### config.mk
export PLATFORM = asap7
export DESIGN_NAME = avg_window_flat
export DESIGN_NICKNAME = d
export VERILOG_FILES = /design/src/rtl/avg_pkg.sv /design/src/rtl/avg_window_if.sv /design/src/rtl/avg_ring_buf.sv /design/src/rtl/avg_window.sv /design/src/flat_wrapper.sv
export SDC_FILE = /design/constraint.sdc
export NUM_CORES = 1
export LEC_CHECK = 0
export ABC_AREA = 0
export BUFFER_PORTS_ARGS = -buffer_cell BUFx2_ASAP7_75t_R
export CAP_MARGIN = 0
export CORE_MARGIN = 1.5
export CORE_UTILIZATION = 60
export CORNER = WC
export CTS_BUF_LIST = BUFx4_ASAP7_75t_R BUFx8_ASAP7_75t_R
export DETAILED_ROUTE_END_ITERATION = 10
export HOLD_SLACK_MARGIN = 6.0
export PLACE_DENSITY_LB_ADDON = 0.05
export SYNTH_ARGS = -nofsm -noshare
export SYNTH_HDL_FRONTEND = slang
export SYNTH_HIERARCHICAL = 1
export SYNTH_MINIMUM_KEEP_SIZE = 0
export SYNTH_SLANG_ARGS = --single-unit
### constraint.sdc
# times in ps, capacitances in fF
create_clock -name clk -period 910 [get_ports clk]
set_clock_uncertainty 5 [all_clocks]
set_input_delay 91 -clock clk [delete_from_list [all_inputs] [get_ports clk]]
set_output_delay 91 -clock clk [all_outputs]
set_load 2 [all_outputs]
### src/rtl/avg_pkg.sv
// Shared widths, rounding constant and default parameters for the moving-average filter.
package avg_pkg;

  localparam int DEF_DATA_W     = 8;
  localparam int DEF_LOG2_DEPTH = 3;
  localparam int DEF_ROUND      = 0;

  // Running sum of DEPTH samples of DATA_W bits.
  function automatic int sum_w(input int data_w, input int log2_depth);
    return data_w + log2_depth;
  endfunction

  // Half of the divisor when rounding half-up; nothing to add for a window of one.
  function automatic int round_const(input int log2_depth, input int round);
    return (round != 0 && log2_depth > 0) ? (1 << (log2_depth - 1)) : 0;
  endfunction

  // Pointer width, kept at least one bit so a single-entry window still elaborates.
  function automatic int ptr_w(input int log2_depth);
    return (log2_depth > 0) ? log2_depth : 1;
  endfunction

endpackage

### src/rtl/avg_window_if.sv
// Sample/result bundle of the moving-average filter; master drives samples, slave is the filter.
interface avg_window_if #(
  parameter int DATA_W     = avg_pkg::DEF_DATA_W,
  parameter int LOG2_DEPTH = avg_pkg::DEF_LOG2_DEPTH
);

  localparam int SUM_W = avg_pkg::sum_w(DATA_W, LOG2_DEPTH);

  logic              in_valid;
  logic [DATA_W-1:0] num_in;
  logic              flush;
  logic              out_valid;
  logic [DATA_W-1:0] avg_out;
  logic              win_full;
  logic [SUM_W-1:0]  sum_out;

  modport master (
    output in_valid, num_in, flush,
    input  out_valid, avg_out, win_full, sum_out
  );

  modport slave (
    input  in_valid, num_in, flush,
    output out_valid, avg_out, win_full, sum_out
  );

endinterface

### src/rtl/avg_ring_buf.sv
// Circular window of the last DEPTH samples; exposes the slot about to be overwritten.
module avg_ring_buf
  import avg_pkg::*;
#(
  parameter int DATA_W     = DEF_DATA_W,
  parameter int LOG2_DEPTH = DEF_LOG2_DEPTH
) (
  input  logic              clk,
  input  logic              rs,
  input  logic              clear,
  input  logic              wr_en,
  input  logic [DATA_W-1:0] wr_data,
  output logic [DATA_W-1:0] oldest
);

  localparam int DEPTH = 1 << LOG2_DEPTH;
  localparam int PTR_W = ptr_w(LOG2_DEPTH);

  logic [DATA_W-1:0] win_q [DEPTH];
  logic [DATA_W-1:0] win_d [DEPTH];
  logic [PTR_W-1:0]  ptr_q, ptr_d;

  assign oldest = win_q[ptr_q];

  always_comb begin
    // NOTE: every output of this block is given its hold value first, so no path leaves one unassigned and infers a latch.
    win_d = win_q;
    ptr_d = ptr_q;
    if (clear) begin
      for (int i = 0; i < DEPTH; i++) win_d[i] = '0;
      ptr_d = '0;
    end else if (wr_en) begin
      win_d[ptr_q] = wr_data;
      ptr_d = (ptr_q == PTR_W'(DEPTH - 1)) ? '0 : ptr_q + PTR_W'(1);
    end
  end

  always_ff @(posedge clk) begin
    if (rs) begin
      // NOTE: the window array is reset on purpose: empty slots must read as 0 because the partial-window mean counts them.
      for (int i = 0; i < DEPTH; i++) win_q[i] <= '0;
      ptr_q <= '0;
    end else begin
      win_q <= win_d;
      ptr_q <= ptr_d;
    end
  end

endmodule

### src/rtl/avg_window.sv
// Moving-average filter: running sum over a 2^LOG2_DEPTH window, mean registered one cycle after each sample.
module avg_window
  import avg_pkg::*;
#(
  parameter int DATA_W     = DEF_DATA_W,
  parameter int LOG2_DEPTH = DEF_LOG2_DEPTH,
  parameter int ROUND      = DEF_ROUND
) (
  input logic        clk,
  input logic        rs,
  avg_window_if.slave bus
);

  localparam int DEPTH  = 1 << LOG2_DEPTH;
  localparam int SUM_W  = sum_w(DATA_W, LOG2_DEPTH);
  localparam int FILL_W = LOG2_DEPTH + 1;
  localparam int RND    = round_const(LOG2_DEPTH, ROUND);

  logic              accept;
  logic [DATA_W-1:0] oldest;
  logic [SUM_W-1:0]  sum_next, sum_rnd;
  logic [SUM_W-1:0]  sum_q, sum_d;
  logic [FILL_W-1:0] fill_q, fill_d;
  logic [DATA_W-1:0] avg_q, avg_d;
  logic              out_valid_q, out_valid_d;

  assign accept = bus.in_valid & ~bus.flush;

  avg_ring_buf #(
    .DATA_W     (DATA_W),
    .LOG2_DEPTH (LOG2_DEPTH)
  ) u_ring (
    .clk     (clk),
    .rs      (rs),
    .clear   (bus.flush),
    .wr_en   (accept),
    .wr_data (bus.num_in),
    .oldest  (oldest)
  );

  // The evicted sample is already in the sum, so the subtraction never underflows.
  assign sum_next = sum_q + SUM_W'(bus.num_in) - SUM_W'(oldest);
  assign sum_rnd  = sum_next + SUM_W'(RND);

  always_comb begin
    sum_d       = sum_q;
    fill_d      = fill_q;
    avg_d       = avg_q;
    out_valid_d = 1'b0;
    if (bus.flush) begin
      sum_d  = '0;
      fill_d = '0;
      avg_d  = '0;
    end else if (accept) begin
      sum_d       = sum_next;
      avg_d       = DATA_W'(sum_rnd >> LOG2_DEPTH);
      out_valid_d = 1'b1;
      if (fill_q != FILL_W'(DEPTH)) fill_d = fill_q + FILL_W'(1);
    end
  end

  always_ff @(posedge clk) begin
    if (rs) begin
      sum_q       <= '0;
      fill_q      <= '0;
      avg_q       <= '0;
      out_valid_q <= 1'b0;
    end else begin
      sum_q       <= sum_d;
      fill_q      <= fill_d;
      avg_q       <= avg_d;
      out_valid_q <= out_valid_d;
    end
  end

  assign bus.out_valid = out_valid_q;
  assign bus.avg_out   = avg_q;
  assign bus.sum_out   = sum_q;
  assign bus.win_full  = (fill_q == FILL_W'(DEPTH));

endmodule

### src/flat_wrapper.sv
// flat-port wrapper written by rule: the top's interface ports become plain ports
module avg_window_flat import avg_pkg::*;
#(
  parameter int DATA_W     = DEF_DATA_W,
  parameter int LOG2_DEPTH = DEF_LOG2_DEPTH,
  parameter int ROUND      = DEF_ROUND
)
  (clk, rs, bus_in_valid, bus_num_in, bus_flush, bus_out_valid, bus_avg_out, bus_win_full, bus_sum_out);
  avg_window_if #(.DATA_W(DATA_W), .LOG2_DEPTH(LOG2_DEPTH)) bus_i ();
  input logic clk;
  input logic rs;
  input wire logic [$bits(bus_i.in_valid)-1:0] bus_in_valid;
  input wire logic [$bits(bus_i.num_in)-1:0] bus_num_in;
  input wire logic [$bits(bus_i.flush)-1:0] bus_flush;
  output wire logic [$bits(bus_i.out_valid)-1:0] bus_out_valid;
  output wire logic [$bits(bus_i.avg_out)-1:0] bus_avg_out;
  output wire logic [$bits(bus_i.win_full)-1:0] bus_win_full;
  output wire logic [$bits(bus_i.sum_out)-1:0] bus_sum_out;
  assign bus_i.in_valid = bus_in_valid;
  assign bus_i.num_in = bus_num_in;
  assign bus_i.flush = bus_flush;
  assign bus_out_valid = bus_i.out_valid;
  assign bus_avg_out = bus_i.avg_out;
  assign bus_win_full = bus_i.win_full;
  assign bus_sum_out = bus_i.sum_out;
  avg_window #(.DATA_W(DATA_W), .LOG2_DEPTH(LOG2_DEPTH), .ROUND(ROUND)) u_core (.clk(clk), .rs(rs), .bus(bus_i));
endmodule
# [Yosys cells after proc, flatten, opt, wreduce, memory -nomap -nowiden]
# Cells that the tools add are included.
[totals] register_bits=91 latchBits=0 ram_bits=0 romBits=0 input_bits=12 output_inout_bits=21 elab_cells=36 mem_count=0
[op_classes] n_addsub=4 mul=0 div=0 n_lt_le_gt_ge=2 n_eq_ne=3 shift=0 muxes=8 n_bitwise=3 n_reduce_logical=3
[op_table] operator="bitwise mux 64 bit" n=1
[op_table] operator="binary-select mux 8 bit (select 3 bit)" n=1
[op_table] operator="demux 8 bit (select 3 bit)" n=1
[op_table] operator="2-to-1 mux 8 bit" n=3
[op_table] operator="adder 11 x 8 -> 11 bit" n=1
[op_table] operator="subtractor 11 x 8 -> 11 bit" n=1
[op_table] operator="adder 4 x 1 -> 4 bit (second input constant)" n=1
[op_table] operator="== test 4 bit (second input constant)" n=1
[op_table] operator=">= comparator 4 bit (second input constant)" n=1
[op_table] operator="< comparator 4 x 1 -> 1 bit (second input constant)" n=1
[op_table] operator="inequality test 4 bit (second input constant)" n=1
[op_table] operator="inverter 3 -> 4 bit" n=1
[op_table] operator="adder 3 x 1 -> 3 bit (second input constant)" n=1
[op_table] operator="== test 3 bit (second input constant)" n=1
[op_table] operator="2-to-1 mux 3 bit" n=1
[op_table] operator="AND reduction 2 bit" n=1
[op_table] operator="OR reduction 2 bit" n=1
[op_table] operator="bitwise AND 1 bit" n=1
[op_table] operator="logical AND 1 bit" n=1
[op_table] operator="2-to-1 mux 1 bit" n=1
[op_table] operator="inverter 1 bit" n=1

# [Logic depth before layout (Yosys ltp)]
# Gate-level depths: netlist of the first run.
[depth] word_depth=6 depth_mapped=17 ltp_nobuf=15

# [Modules after synthesis]
# The synthesis of the first run kept the hierarchy.
[modules_own_cells] mod="avg_ring_buf" n_inst=1 cells_per_inst=414 area_each_um2=54.602 seq_area_each_um2=19.537
[modules_own_cells] mod="avg_window" n_inst=1 cells_per_inst=167 area_each_um2=19.581 seq_area_each_um2=4.666

# [Worst setup path before layout of the first run]
# No wires, ideal clock.
[synth_path] path_kind="flip-flop to flip-flop" from="register u_core.u_ring.ptr_q[1]" to="register u_core.sum_q[10] (netlist: u_core/bus.sum_out[10])" t_arrival_ps=759.0 required_time_ps=876.4 path_slack_ps=117.4 path_stages_with_launch=17 synth_period_minus_slack_ps=792.6 cell_sequence="DFFHQNx1 BUFx6f BUFx2 NAND2x1 AOI211x1 OR3x1 INVx1 FAx1 INVx1 FAx1 MAJx2 MAJx2 OA21x2 OA211x2 AO21x1 AOI21x1 OA21x2"
[synth_between] elab_chain_cells=5
[synth_rtl] element="start: declaration" line_no="avg_ring_buf.sv:21" source="logic [PTR_W-1:0] ptr_q, ptr_d;"
[synth_rtl] element="start signal: assignment" line_no="avg_ring_buf.sv:45" source="ptr_q <= ptr_d;"
[synth_rtl] element="inverter 3 -> 4 bit (not written as such)" line_no="avg_ring_buf.sv:23" source="assign oldest = win_q[ptr_q];"
[synth_rtl] element="binary-select mux 8 bit (select 3 bit)" line_no="avg_ring_buf.sv:23"
[synth_rtl] element="2-to-1 mux 8 bit (not written as such) (2 in series)" line_no="avg_ring_buf.sv:23"
[synth_rtl] element="via u_core.oldest[1]" line_no="avg_window.sv:20" source="logic [DATA_W-1:0] oldest;"
[synth_rtl] element="subtractor 11 x 8 -> 11 bit" line_no="avg_window.sv:42" source="assign sum_next = sum_q + SUM_W'(bus.num_in) - SUM_W'(oldest);"
[synth_rtl] element="end signal: assignment" line_no="avg_window.sv:69" source="sum_q <= sum_d;"
[synth_rtl] element="end: declaration" line_no="avg_window.sv:22" source="logic [SUM_W-1:0] sum_q, sum_d;"
# The timed path passes the listed nets, and every way through them passes these cells. The select of a mux whose other input is x is not followed.
# A chain may end at the register's enable or synchronous reset.

# [Worst setup path in the final report of the first run]
[layout_path] from="register u_core.u_ring.ptr_q[0]" to="register u_core.sum_q[8] (netlist: u_core/bus.sum_out[8])"
# The elaborated chain is that of the path after synthesis.

==> results.json, run 1 <==
{
  "clock_tree_from_tritoncts": "done",
  "timing.critical_path.arrival_ps": 910,
  "clk_pin_slew_worst_paths_ps": 40,
  "fin_crit_ps": 842,
  "cp-end-kind": "flop",
  "layout-area-overhead-vs-synth_pct": -6.43,
  "drc_errors": 0,
  "p_leak_uw": 0.885,
  "place.port_buffers": 32,
  "timing_startpoint_of_the_critical_path": "u_core/u_ring/ptr_q[0]",
  "design.portCount": 33,
  "grt_use_total_pct": 8.03,
  "fillers": 663,
  "vias_in_the_first_global_route": 4070,
  "worst_hold_path_stage_count": 3,
  "num_rows": 40,
  "finalMaxSlewViolations": 0,
  "wire_per_inst_um": 2.11,
  "placeableCoreArea_um2": 120,
  "yosys.cell_types.count": 32,
  "timing.final.hold_violations": 0,
  "gp_congestion": 0.544,
  "fin_setup_tns_ps": 0,
  "vias_per_cell": 7.46,
  "worstMarginPinSlew_ps": 250,
  "routed_wl_um": 1280,
  "worstPathMaxFanout": 29,
  "synthFlopType": "DFFHQNx1_ASAP7_75t_R",
  "final_common_cell": "NAND2x1_ASAP7_75t_R",
  "r2r.worst_path.cells": 15,
  "drt_pass1_iterations": 4,
  "maxCapViolations": 0,
  "leading_cell_types_in_the_layout_fill_and_taps_excluded": "95 x NAND2x1_ASAP7_75t_R, 82 x DFFHQNx1_ASAP7_75t_R, 77 x OA211x2_ASAP7_75t_R, 41 x INVx1_ASAP7_75t_R, 39 x BUFx2_ASAP7_75t_R",
  "congestion_overflow_gr": 0,
  "synth.top_cells.by_area": "DFFHQNx1_ASAP7_75t_R 33%, OA211x2_ASAP7_75t_R 12%, NAND2x1_ASAP7_75t_R 11%, BUFx3_ASAP7_75t_R 5.8%, BUFx6f_ASAP7_75t_R 4.3%",
  "critical_r2r_launch": "u_core/u_ring/ptr_q[0]",
  "m2_length_um": 522,
  "syn_inst": 581,
  "ffs_latches_synth": 83,
  "route.m3.wl_um": 631,
  "syn_area_um2": 74.2,
  "setup_repair_after_global_routing_missed_its_margin": "false",
  "fmax_mhz": 1190,
  "dp_hpwl_um": 878,
  "synthesis.nets": 601,
  "post_cts_resized": 0,
  "dr.first_iter.drc_count": 136,
  "power.density_cell_area_nw_per_um2": 2530,
  "drtAntennaViolNets": 0,
  "cts_setup_buffers": 0,
  "n_antenna_cell": 0,
  "synth_area_per_cell_um2": 0.128,
  "die-width_um": 14.1,
  "cts_hold_repair.buffers": 0,
  "worst-endpoint-required_ps": 978,
  "timing.setup.critical_path_class": "flop to flop",
  "ir_worst_vdd_v": 0.00146,
  "worstHoldPathType": "input pin to flop",
  "die_h_um": 14.1,
  "synth-warning-count": 34,
  "cts_htree_levels": 3,
  "yosys.area.top_type": "DFFHQNx1_ASAP7_75t_R",
  "wire_length_of_the_first_global_routing_pass_um": 2040,
  "seq_area_frac_synth_pct": 32.6,
  "clockRootBuffer": "BUFx4_ASAP7_75t_R",
  "internal_reg_to_reg_setup_slack_ps": 68,
  "synth_top_area_share_pct": 32.6,
  "outcome": "completed",
  "layout_worst_path_cycle_share_pct": 92.5,
  "setup_viol_count_final": 0,
  "placement.setup.worst_slack_ps": 75.6,
  "clk_sink_count": 83,
  "clockBufferDepth": 2,
  "grt_start_max_net_pins": 68,
  "numCtsBuffers": 9,
  "ys_async_sr_fraction_pct": 0,
  "maxSlewHeadroom_pct": 22.0,
  "worst_skew_pair.late_latency_ps": 95,
  "final_net_count": 541,
  "m4_length_um": 94,
  "final_layout_size_suffix_gt1_share_pct": 39.2,
  "floorplan.initialDensity_pct": 62.0,
  "worstSetupStartpointType": "flop",
  "die-area_um2": 199,
  "post-route-worst-setup-slack_ps": 68.3,
  "start_point_of_the_worst_hold_path": "rs",
  "dr_total_vias": 4519
}
state kept, by name, summed over array words and instances, names as in the netlist:
| register | count |
|---|---|
| u_core/u_ring/ptr_q | 3 |
| u_core/bus.out_valid | 1 |
| u_core/u_ring/win_q | 64 |
| u_core/fill_q | 4 |
| u_core/bus.sum_out | 11 |
per-stage QoR:
step	hold WS, ps	util (%)	instances	power [uW]	cell area (um^2)
after detailed placement	96.6	56.8	589	131	67.9
final	34.4	58.1	606	175	69.4
after global placement	96.6	56.8	589	131	67.9
after global routing	28.4	58.1	606	181	69.4
after CTS	8.83	58.0	605	176	69.3
after floorplan	77.3	-	581	127	74.2
cells in the mapped netlist, types with 9 or more instances:
master	instances
NAND2x1_ASAP7_75t_R	95
AO21x1_ASAP7_75t_R	19
BUFx3_ASAP7_75t_R	49
OR3x1_ASAP7_75t_R	22
INVx1_ASAP7_75t_R	41
OA21x2_ASAP7_75t_R	14
OA211x2_ASAP7_75t_R	77
XNOR2x2_ASAP7_75t_R	9
DFFHQNx1_ASAP7_75t_R	83
AND3x1_ASAP7_75t_R	11
AND2x2_ASAP7_75t_R	21
BUFx6f_ASAP7_75t_R	22
BUFx2_ASAP7_75t_R	36
area by class of cell:
type	instances	area, um^2	area share (%)
Tap cell	80	2.33	3.36
Sequential cell	83	24.2	34.9
Multi-Input combinational cell	341	36.3	52.3
Inverter	44	2.00	2.88
Clock inverter	5	0.350	0.504
Clock buffer	11	1.12	1.62
Timing Repair Buffer	42	3.11	4.47
cell families (layout without fill, tap and decap cells):
kind of cell	after synthesis	count (layout)	share of synthesized area [%]
AND/OR/NAND/NOR	174	174	20.8
buffers and inverters	157	102	18.5
AO/OA/AOI/OAI	138	138	21.6
flip-flops	83	83	32.6
XOR/XNOR	15	15	3.24
adder cells (fa/ha/maj)	14	14	3.26
critical path, cell delays in order, from the launching register on:
cell,delay [ps]
DFFHQNx2_ASAP7_75t_R,124
BUFx3_ASAP7_75t_R,76
NAND2x1_ASAP7_75t_R,32
AND4x1_ASAP7_75t_R,48
OR3x1_ASAP7_75t_R,29
INVx1_ASAP7_75t_R,18
FAx1_ASAP7_75t_R,102
INVx1_ASAP7_75t_R,41
FAx1_ASAP7_75t_R,46
MAJx2_ASAP7_75t_R,56
MAJx2_ASAP7_75t_R,46
OA21x2_ASAP7_75t_R,44
OAI21x1_ASAP7_75t_R,25
XNOR2x2_ASAP7_75t_R,61
OAI21x1_ASAP7_75t_R,18
AND3x1_ASAP7_75t_R,39
per-layer routing:
| metal | vias to the layer above | share of wire [%] | global-route usage (%) |
|---|---|---|---|
| M6 | 0 | 0 | 0 |
| M3 | 250 | 49 | 16.3 |
| M2 | 2495 | 41 | 18.6 |
| M5 | 0 | 2.5 | 2.55 |
| M7 | - | 0 | 0 |
| M1 | 1747 | - | - |
| M4 | 27 | 7.3 | 1.58 |
report_power, final:
part           switching (uW)  internal, uW
combinational            19.4          19.8
clock                    28.9          18.6
sequential               1.51          86.3
worst paths after layout:
path | end
worst min register to register | u_core/fill_q[2]
worst max-delay path | u_core/bus.sum_out[8]
worst min-delay path | u_core/bus.sum_out[5]
worst max register to register | u_core/bus.sum_out[8]
Note: power is estimated with default switching activity, not from simulation.
==> inputs of run 2 (changes only) <==
--- a/config.mk
+++ b/config.mk
@@ -10,5 +10,5 @@
 export CAP_MARGIN = 0
 export CORE_MARGIN = 1.5
-export CORE_UTILIZATION = 60
+export CORE_UTILIZATION = 55
 export CORNER = WC
 export CTS_BUF_LIST = BUFx4_ASAP7_75t_R BUFx8_ASAP7_75t_R
--- a/constraint.sdc
+++ b/constraint.sdc
@@ -4,3 +4,3 @@
 set_input_delay 91 -clock clk [delete_from_list [all_inputs] [get_ports clk]]
 set_output_delay 91 -clock clk [all_outputs]
-set_load 2 [all_outputs]
+set_load 5 [all_outputs]
==> run 2 against run 1 <==
Effect of this change:
- routed wire length is 0.23% lower
- via count is 3.5% lower
- non-clock buffer count is 1 lower
- final area is 0.11% higher
- global-route usage is 0.54 points lower
- critical path depth stayed put
- clock-buffer cell count stayed put
- final cell count is 0.50% higher
- die area is 7.1% higher
- clock power is 3% higher
- highest routed layer unchanged
==> results.json, run 2 (synthesis results as in run 1) <==
{
  "fin_crit_ps": 834,
  "finalMaxSlewViolations": 0,
  "cts_htree_levels": 3,
  "drt_pass1_iterations": 4,
  "maxSlewHeadroom_pct": 21.6,
  "worstHoldPathType": "input pin to flop",
  "final_net_count": 540,
  "congestion_overflow_gr": 0,
  "wire_length_of_the_first_global_routing_pass_um": 2020,
  "grt_use_total_pct": 7.49,
  "maxCapViolations": 0,
  "timing.critical_path.arrival_ps": 902,
  "num_rows": 42,
  "worstSetupStartpointType": "flop",
  "die-area_um2": 214,
  "highest_utilization_routing_layer_at_the_global_route_stage": "M2",
  "largest_register_ffs": 64,
  "worst-endpoint-required_ps": 978,
  "post-route-worst-setup-slack_ps": 75.7,
  "power.share.switching_pct": 28.9,
  "timing.final.hold_violations": 0,
  "setup_viol_count_final": 0,
  "final_layout_size_suffix_gt1_share_pct": 39.0,
  "setup_repair_after_global_routing_missed_its_margin": "false",
  "routed_wl_um": 1280,
  "drc_errors": 0,
  "p_leak_uw": 0.883,
  "power.switching_uw": 51.6,
  "fin_setup_tns_ps": 0,
  "outcome": "completed",
  "post_cts_resized": 0,
  "vias_per_cell": 7.16,
  "largest_register_by_flop_count": "u_core/u_ring/win_q",
  "m2_length_um": 554,
  "dr_total_vias": 4361,
  "globalRoutem4Util_pct": 2.16,
  "vias_in_the_first_global_route": 4010,
  "power.density_cell_area_nw_per_um2": 2570,
  "m4_length_um": 76,
  "power.internal_uw": 126,
  "layout_worst_path_cycle_share_pct": 91.7,
  "combinational_share_of_power_pct": 23.3,
  "cts_hold_repair.buffers": 0,
  "drtAntennaViolNets": 0,
  "worstPathMaxFanout": 27,
  "final_common_cell": "NAND2x1_ASAP7_75t_R",
  "numCtsBuffers": 9,
  "gp_congestion": 0.537,
  "ir_worst_vdd_v": 0.000892,
  "layout-area-overhead-vs-synth_pct": -6.33,
  "route.m3.wl_um": 614,
  "placeableCoreArea_um2": 131,
  "fillers": 705,
  "dr.first_iter.drc_count": 99,
  "cp-end-kind": "flop",
  "m3_usage_pct": 14.5,
  "worstMarginPinSlew_ps": 251,
  "die_h_um": 14.6,
  "worst_skew_pair.late_latency_ps": 94,
  "design.portCount": 33,
  "clockRootBuffer": "BUFx4_ASAP7_75t_R",
  "cts_setup_buffers": 0,
  "leading_cell_types_in_the_layout_fill_and_taps_excluded": "95 x NAND2x1_ASAP7_75t_R, 82 x DFFHQNx1_ASAP7_75t_R, 77 x OA211x2_ASAP7_75t_R, 41 x INVx1_ASAP7_75t_R, 40 x BUFx2_ASAP7_75t_R",
  "clock_tree_from_tritoncts": "done",
  "dp_hpwl_um": 883,
  "share_seq_of_total_power_pct": 49.4,
  "clk_sink_count": 83,
  "fmax_mhz": 1200,
  "clk_pin_slew_worst_paths_ps": 39,
  "placement.setup.worst_slack_ps": 76.7,
  "floorplan.initialDensity_pct": 56.6,
  "timing.setup.critical_path_class": "flop to flop",
  "global_routing_usage_on_m2_pct": 17.5,
  "clockBufferDepth": 2,
  "die-width_um": 14.6,
  "place.port_buffers": 32,
  "wire_per_inst_um": 2.10,
  "grt_start_max_net_pins": 53,
  "clock_power_share_pct": 27.4,
  "n_antenna_cell": 0
}
==> run 2: per-layer routing <==
metal  part of all wire (%)  vias to the layer above
M1                        -                     1745
M7                        0                        -
M3                       48                      203
M4                      5.9                       28
M2                       43                     2385
M5                      2.5                        0
M6                        0                        0
==> run 2: final cells by class <==
type / count / area, um^2 / share of cell area [%]
inverter: 44 / 2.00 / 2.87
multi-input combinational: 341 / 36.3 / 52.2
clock inverter: 5 / 0.335 / 0.483
clock buffer: 11 / 1.20 / 1.72
tap: 84 / 2.45 / 3.52
sequential: 83 / 24.2 / 34.9
timing repair buffer: 41 / 3.00 / 4.32
==> run 2: worst max-delay path, cell delays in order (launching register included) <==
cell                  delay, ps
DFFHQNx2_ASAP7_75t_R        132
BUFx3_ASAP7_75t_R            81
NAND2x1_ASAP7_75t_R          29
AND4x1_ASAP7_75t_R           47
OR3x1_ASAP7_75t_R            26
INVx1_ASAP7_75t_R            16
FAx1_ASAP7_75t_R            100
INVx1_ASAP7_75t_R            41
FAx1_ASAP7_75t_R             45
MAJx2_ASAP7_75t_R            54
MAJx2_ASAP7_75t_R            45
OA21x2_ASAP7_75t_R           43
OAI21x1_ASAP7_75t_R          25
XNOR2x2_ASAP7_75t_R          61
OAI21x1_ASAP7_75t_R          18
AND3x1_ASAP7_75t_R           39
==> run 2: final timing paths <==
path                     startpoint               endpoint  slack (ps)  cells after the start
min reg2reg        u_core/fill_q[1]       u_core/fill_q[1]         100                      2
min                              rs  u_core/bus.sum_out[5]          35                      3
max reg2reg  u_core/u_ring/ptr_q[0]  u_core/bus.sum_out[8]          76                     15
max          u_core/u_ring/ptr_q[0]  u_core/bus.sum_out[8]          76                     15
==> run 2: power by group through the flow <==
| stage | combinational [uW] | clock [uW] | sequential (uW) |
|---|---|---|---|
| finish | 41.5 | 48.9 | 88.0 |
| global route | 43.5 | 52.2 | 88.0 |
| CTS | 41.6 | 49.5 | 88.0 |
| detailed placement | 41.6 | 0 | 91.6 |
| global placement | 41.3 | 0 | 91.6 |
| floorplan | 37.9 | 0 | 91.1 |
==> run 2: through the flow <==
| stage | cell area (um^2) | hold WS (ps) | power, uW | cells | utilization (%) |
|---|---|---|---|---|---|
| after global placement | 67.9 | 97.5 | 133 | 592 | 51.8 |
| after global routing | 69.5 | 29.3 | 184 | 609 | 53.0 |
| after CTS | 69.4 | 8.59 | 179 | 608 | 53.0 |
| final | 69.5 | 34.7 | 178 | 609 | 53.0 |
| after floorplan | 74.2 | 77.3 | 129 | 581 | - |
| after detailed placement | 67.9 | 98.0 | 133 | 592 | 51.8 |
==> inputs of run 3 (changes only) <==
CORE_UTILIZATION = 39   (was 55)
GPL_TIMING_DRIVEN = 0   (was not set)
==> run 3 against run 2 <==
Effect of this change:
- power up 0.55%
- register-to-register slack worse by 22 ps
- via count up 9.5%
- routed wire length up 23%
- maximum frequency down 2.6%
- hold slack worse by 20 ps
- critical path depth up 1
- critical path type unchanged
- critical endpoint unchanged
==> results.json, run 3 (synthesis results as in run 1) <==
{
  "leading_cell_types_in_the_layout_fill_and_taps_excluded": "95 x NAND2x1_ASAP7_75t_R, 83 x DFFHQNx1_ASAP7_75t_R, 77 x OA211x2_ASAP7_75t_R, 67 x BUFx2_ASAP7_75t_R, 49 x BUFx3_ASAP7_75t_R",
  "die-width_um": 16.8,
  "drc_errors": 0,
  "worst-endpoint-required_ps": 977,
  "design.portCount": 33,
  "dr_total_vias": 4776,
  "maxCapViolations": 0,
  "worstHoldPathType": "input pin to flop",
  "timing.hold.ws_ps": 14.8,
  "drt_pass1_iterations": 4,
  "share_seq_of_total_power_pct": 48.9,
  "fillers": 929,
  "fin_setup_tns_ps": 0,
  "finalMaxSlewViolations": 0,
  "numCtsBuffers": 9,
  "layout_worst_path_cycle_share_pct": 94.1,
  "ir_worst_vdd_v": 0.000616,
  "final_layout_size_suffix_gt1_share_pct": 48.7,
  "clockRootBuffer": "BUFx4_ASAP7_75t_R",
  "cts_htree_levels": 3,
  "clockBufferDepth": 2,
  "clock_power_share_pct": 26.2,
  "floorplan.initialDensity_pct": 39.9,
  "place.port_buffers": 31,
  "final_net_count": 643,
  "setup_viol_count_final": 0,
  "maxSlewHeadroom_pct": 42.9,
  "fmax_mhz": 1170,
  "die-area_um2": 282,
  "post_cts_resized": 0,
  "power.share.switching_pct": 29.2,
  "dp_hpwl_um": 1170,
  "worstMarginPinSlew_ps": 183,
  "wire_length_of_the_first_global_routing_pass_um": 2410,
  "layout-area-overhead-vs-synth_pct": 8.77,
  "setup_repair_after_global_routing_missed_its_margin": "false",
  "cts_setup_buffers": 0,
  "clock_tree_from_tritoncts": "done",
  "routed_wl_um": 1580,
  "clk_pin_slew_worst_paths_ps": 38,
  "wire_per_inst_um": 2.17,
  "num_rows": 50,
  "dr.first_iter.drc_count": 95,
  "outcome": "completed",
  "timing.setup.critical_path_class": "flop to flop",
  "power.switching_uw": 52.4,
  "timing_startpoint_of_the_critical_path": "u_core/u_ring/ptr_q[1]",
  "placeableCoreArea_um2": 186,
  "congestion_overflow_gr": 0,
  "vias_in_the_first_global_route": 4520,
  "cp-end-kind": "flop",
  "p_leak_uw": 1.26,
  "fin_crit_ps": 856,
  "largest_register_ffs": 64,
  "drtAntennaViolNets": 0,
  "die_h_um": 16.8,
  "power.internal_uw": 126,
  "power.density_cell_area_nw_per_um2": 2220,
  "vias_per_cell": 6.58,
  "clk_sink_count": 83,
  "cts_hold_repair.buffers": 0,
  "worstPathMaxFanout": 10,
  "n_antenna_cell": 0,
  "start_point_of_the_worst_hold_path": "rs",
  "combinational_share_of_power_pct": 24.9,
  "final_common_cell": "NAND2x1_ASAP7_75t_R",
  "gp_congestion": 0.559,
  "worst_skew_pair.late_latency_ps": 95,
  "timing.critical_path.arrival_ps": 924,
  "grt_use_total_pct": 6.84,
  "timing.final.hold_violations": 0,
  "critical_r2r_launch": "u_core/u_ring/ptr_q[1]",
  "internal_reg_to_reg_setup_slack_ps": 54,
  "grt_start_max_net_pins": 13,
  "worstSetupStartpointType": "flop",
  "largest_register_by_flop_count": "u_core/u_ring/win_q"
}
run 3: changes by cell type in the layout (fill, tap and decap cells not counted), moves of 2 or more:
cell / delta
BUFx3_ASAP7_75t_R: +48
BUFx2_ASAP7_75t_R: +27
BUFx6f_ASAP7_75t_R: +22
BUFx12f_ASAP7_75t_R: +6
INVx2_ASAP7_75t_R: -3
INVx3_ASAP7_75t_R: +2
run 3: critical path: stages, from the launching register on:
cell and delay [ps]:
DFFHQNx1_ASAP7_75t_R 97, BUFx6f_ASAP7_75t_R 43, BUFx2_ASAP7_75t_R 48, NAND2x1_ASAP7_75t_R 60, AOI211x1_ASAP7_75t_R 37, OR3x1_ASAP7_75t_R 51
INVx1_ASAP7_75t_R 21, FAx1_ASAP7_75t_R 97, INVx1_ASAP7_75t_R 41, FAx1_ASAP7_75t_R 44, MAJx2_ASAP7_75t_R 54, MAJx2_ASAP7_75t_R 47
OA21x2_ASAP7_75t_R 44, OAI21x1_ASAP7_75t_R 25, XNOR2x2_ASAP7_75t_R 61, OAI21x1_ASAP7_75t_R 18, AND3x1_ASAP7_75t_R 39
run 3: layer usage:
metal	share of wire [%]	up-vias	routed length (um)	track usage, %
M4	5.0	19	79	1.58
M6	0	0	0	0
M7	0	-	0	0
M5	1.6	0	25	1.79
M1	-	1949	-	-
M2	43	2663	681	15.3
M3	50	145	791	14.3
run 3: worst paths after layout:
| check | to | cells past startpoint |
|---|---|---|
| setup / recovery | u_core/bus.sum_out[8] | 16 |
| hold / removal | u_core/bus.sum_out[5] | 2 |
| setup reg to reg | u_core/bus.sum_out[8] | 16 |
| hold reg to reg | u_core/fill_q[2] | 2 |
run 3: power groups by stage:
stage          Sequential (uW)  Clock [uW]  Combinational (uW)
2_1_floorplan             91.1           0                37.9
3_3_place_gp              91.3           0                44.7
3_5_place_dp              91.3           0                45.0
4_1_cts                   87.7        48.2                45.1
5_1_grt                   87.7        50.4                46.9
6_report                  87.7        46.9                44.7
run 3: layout make-up:
| type | count | area [um^2] | area share, % |
|---|---|---|---|
| Sequential cell | 83 | 24.2 | 30.0 |
| Clock inverter | 3 | 0.204 | 0.253 |
| Clock buffer | 11 | 1.12 | 1.39 |
| Timing Repair Buffer | 31 | 2.26 | 2.80 |
| Inverter | 44 | 2.00 | 2.48 |
| Tap cell | 100 | 2.92 | 3.61 |
| Buffer | 113 | 11.7 | 14.5 |
| Multi-Input combinational cell | 341 | 36.3 | 45.0 |
run 3: metrics by stage:
| step | cells | total power (uW) | area [um^2] | setup WS [ps] | util, % |
|---|---|---|---|---|---|
| 2_1_floorplan | 581 | 129 | 74.2 | 116 | - |
| 3_3_place_gp | 712 | 136 | 79.4 | 59.8 | 42.7 |
| 3_5_place_dp | 712 | 136 | 79.4 | 51.1 | 42.7 |
| 4_1_cts | 726 | 181 | 80.7 | 48.2 | 43.4 |
| 5_1_grt | 726 | 185 | 80.7 | 24.5 | 43.4 |
| 6_report | 726 | 179 | 80.7 | 53.6 | 43.4 |
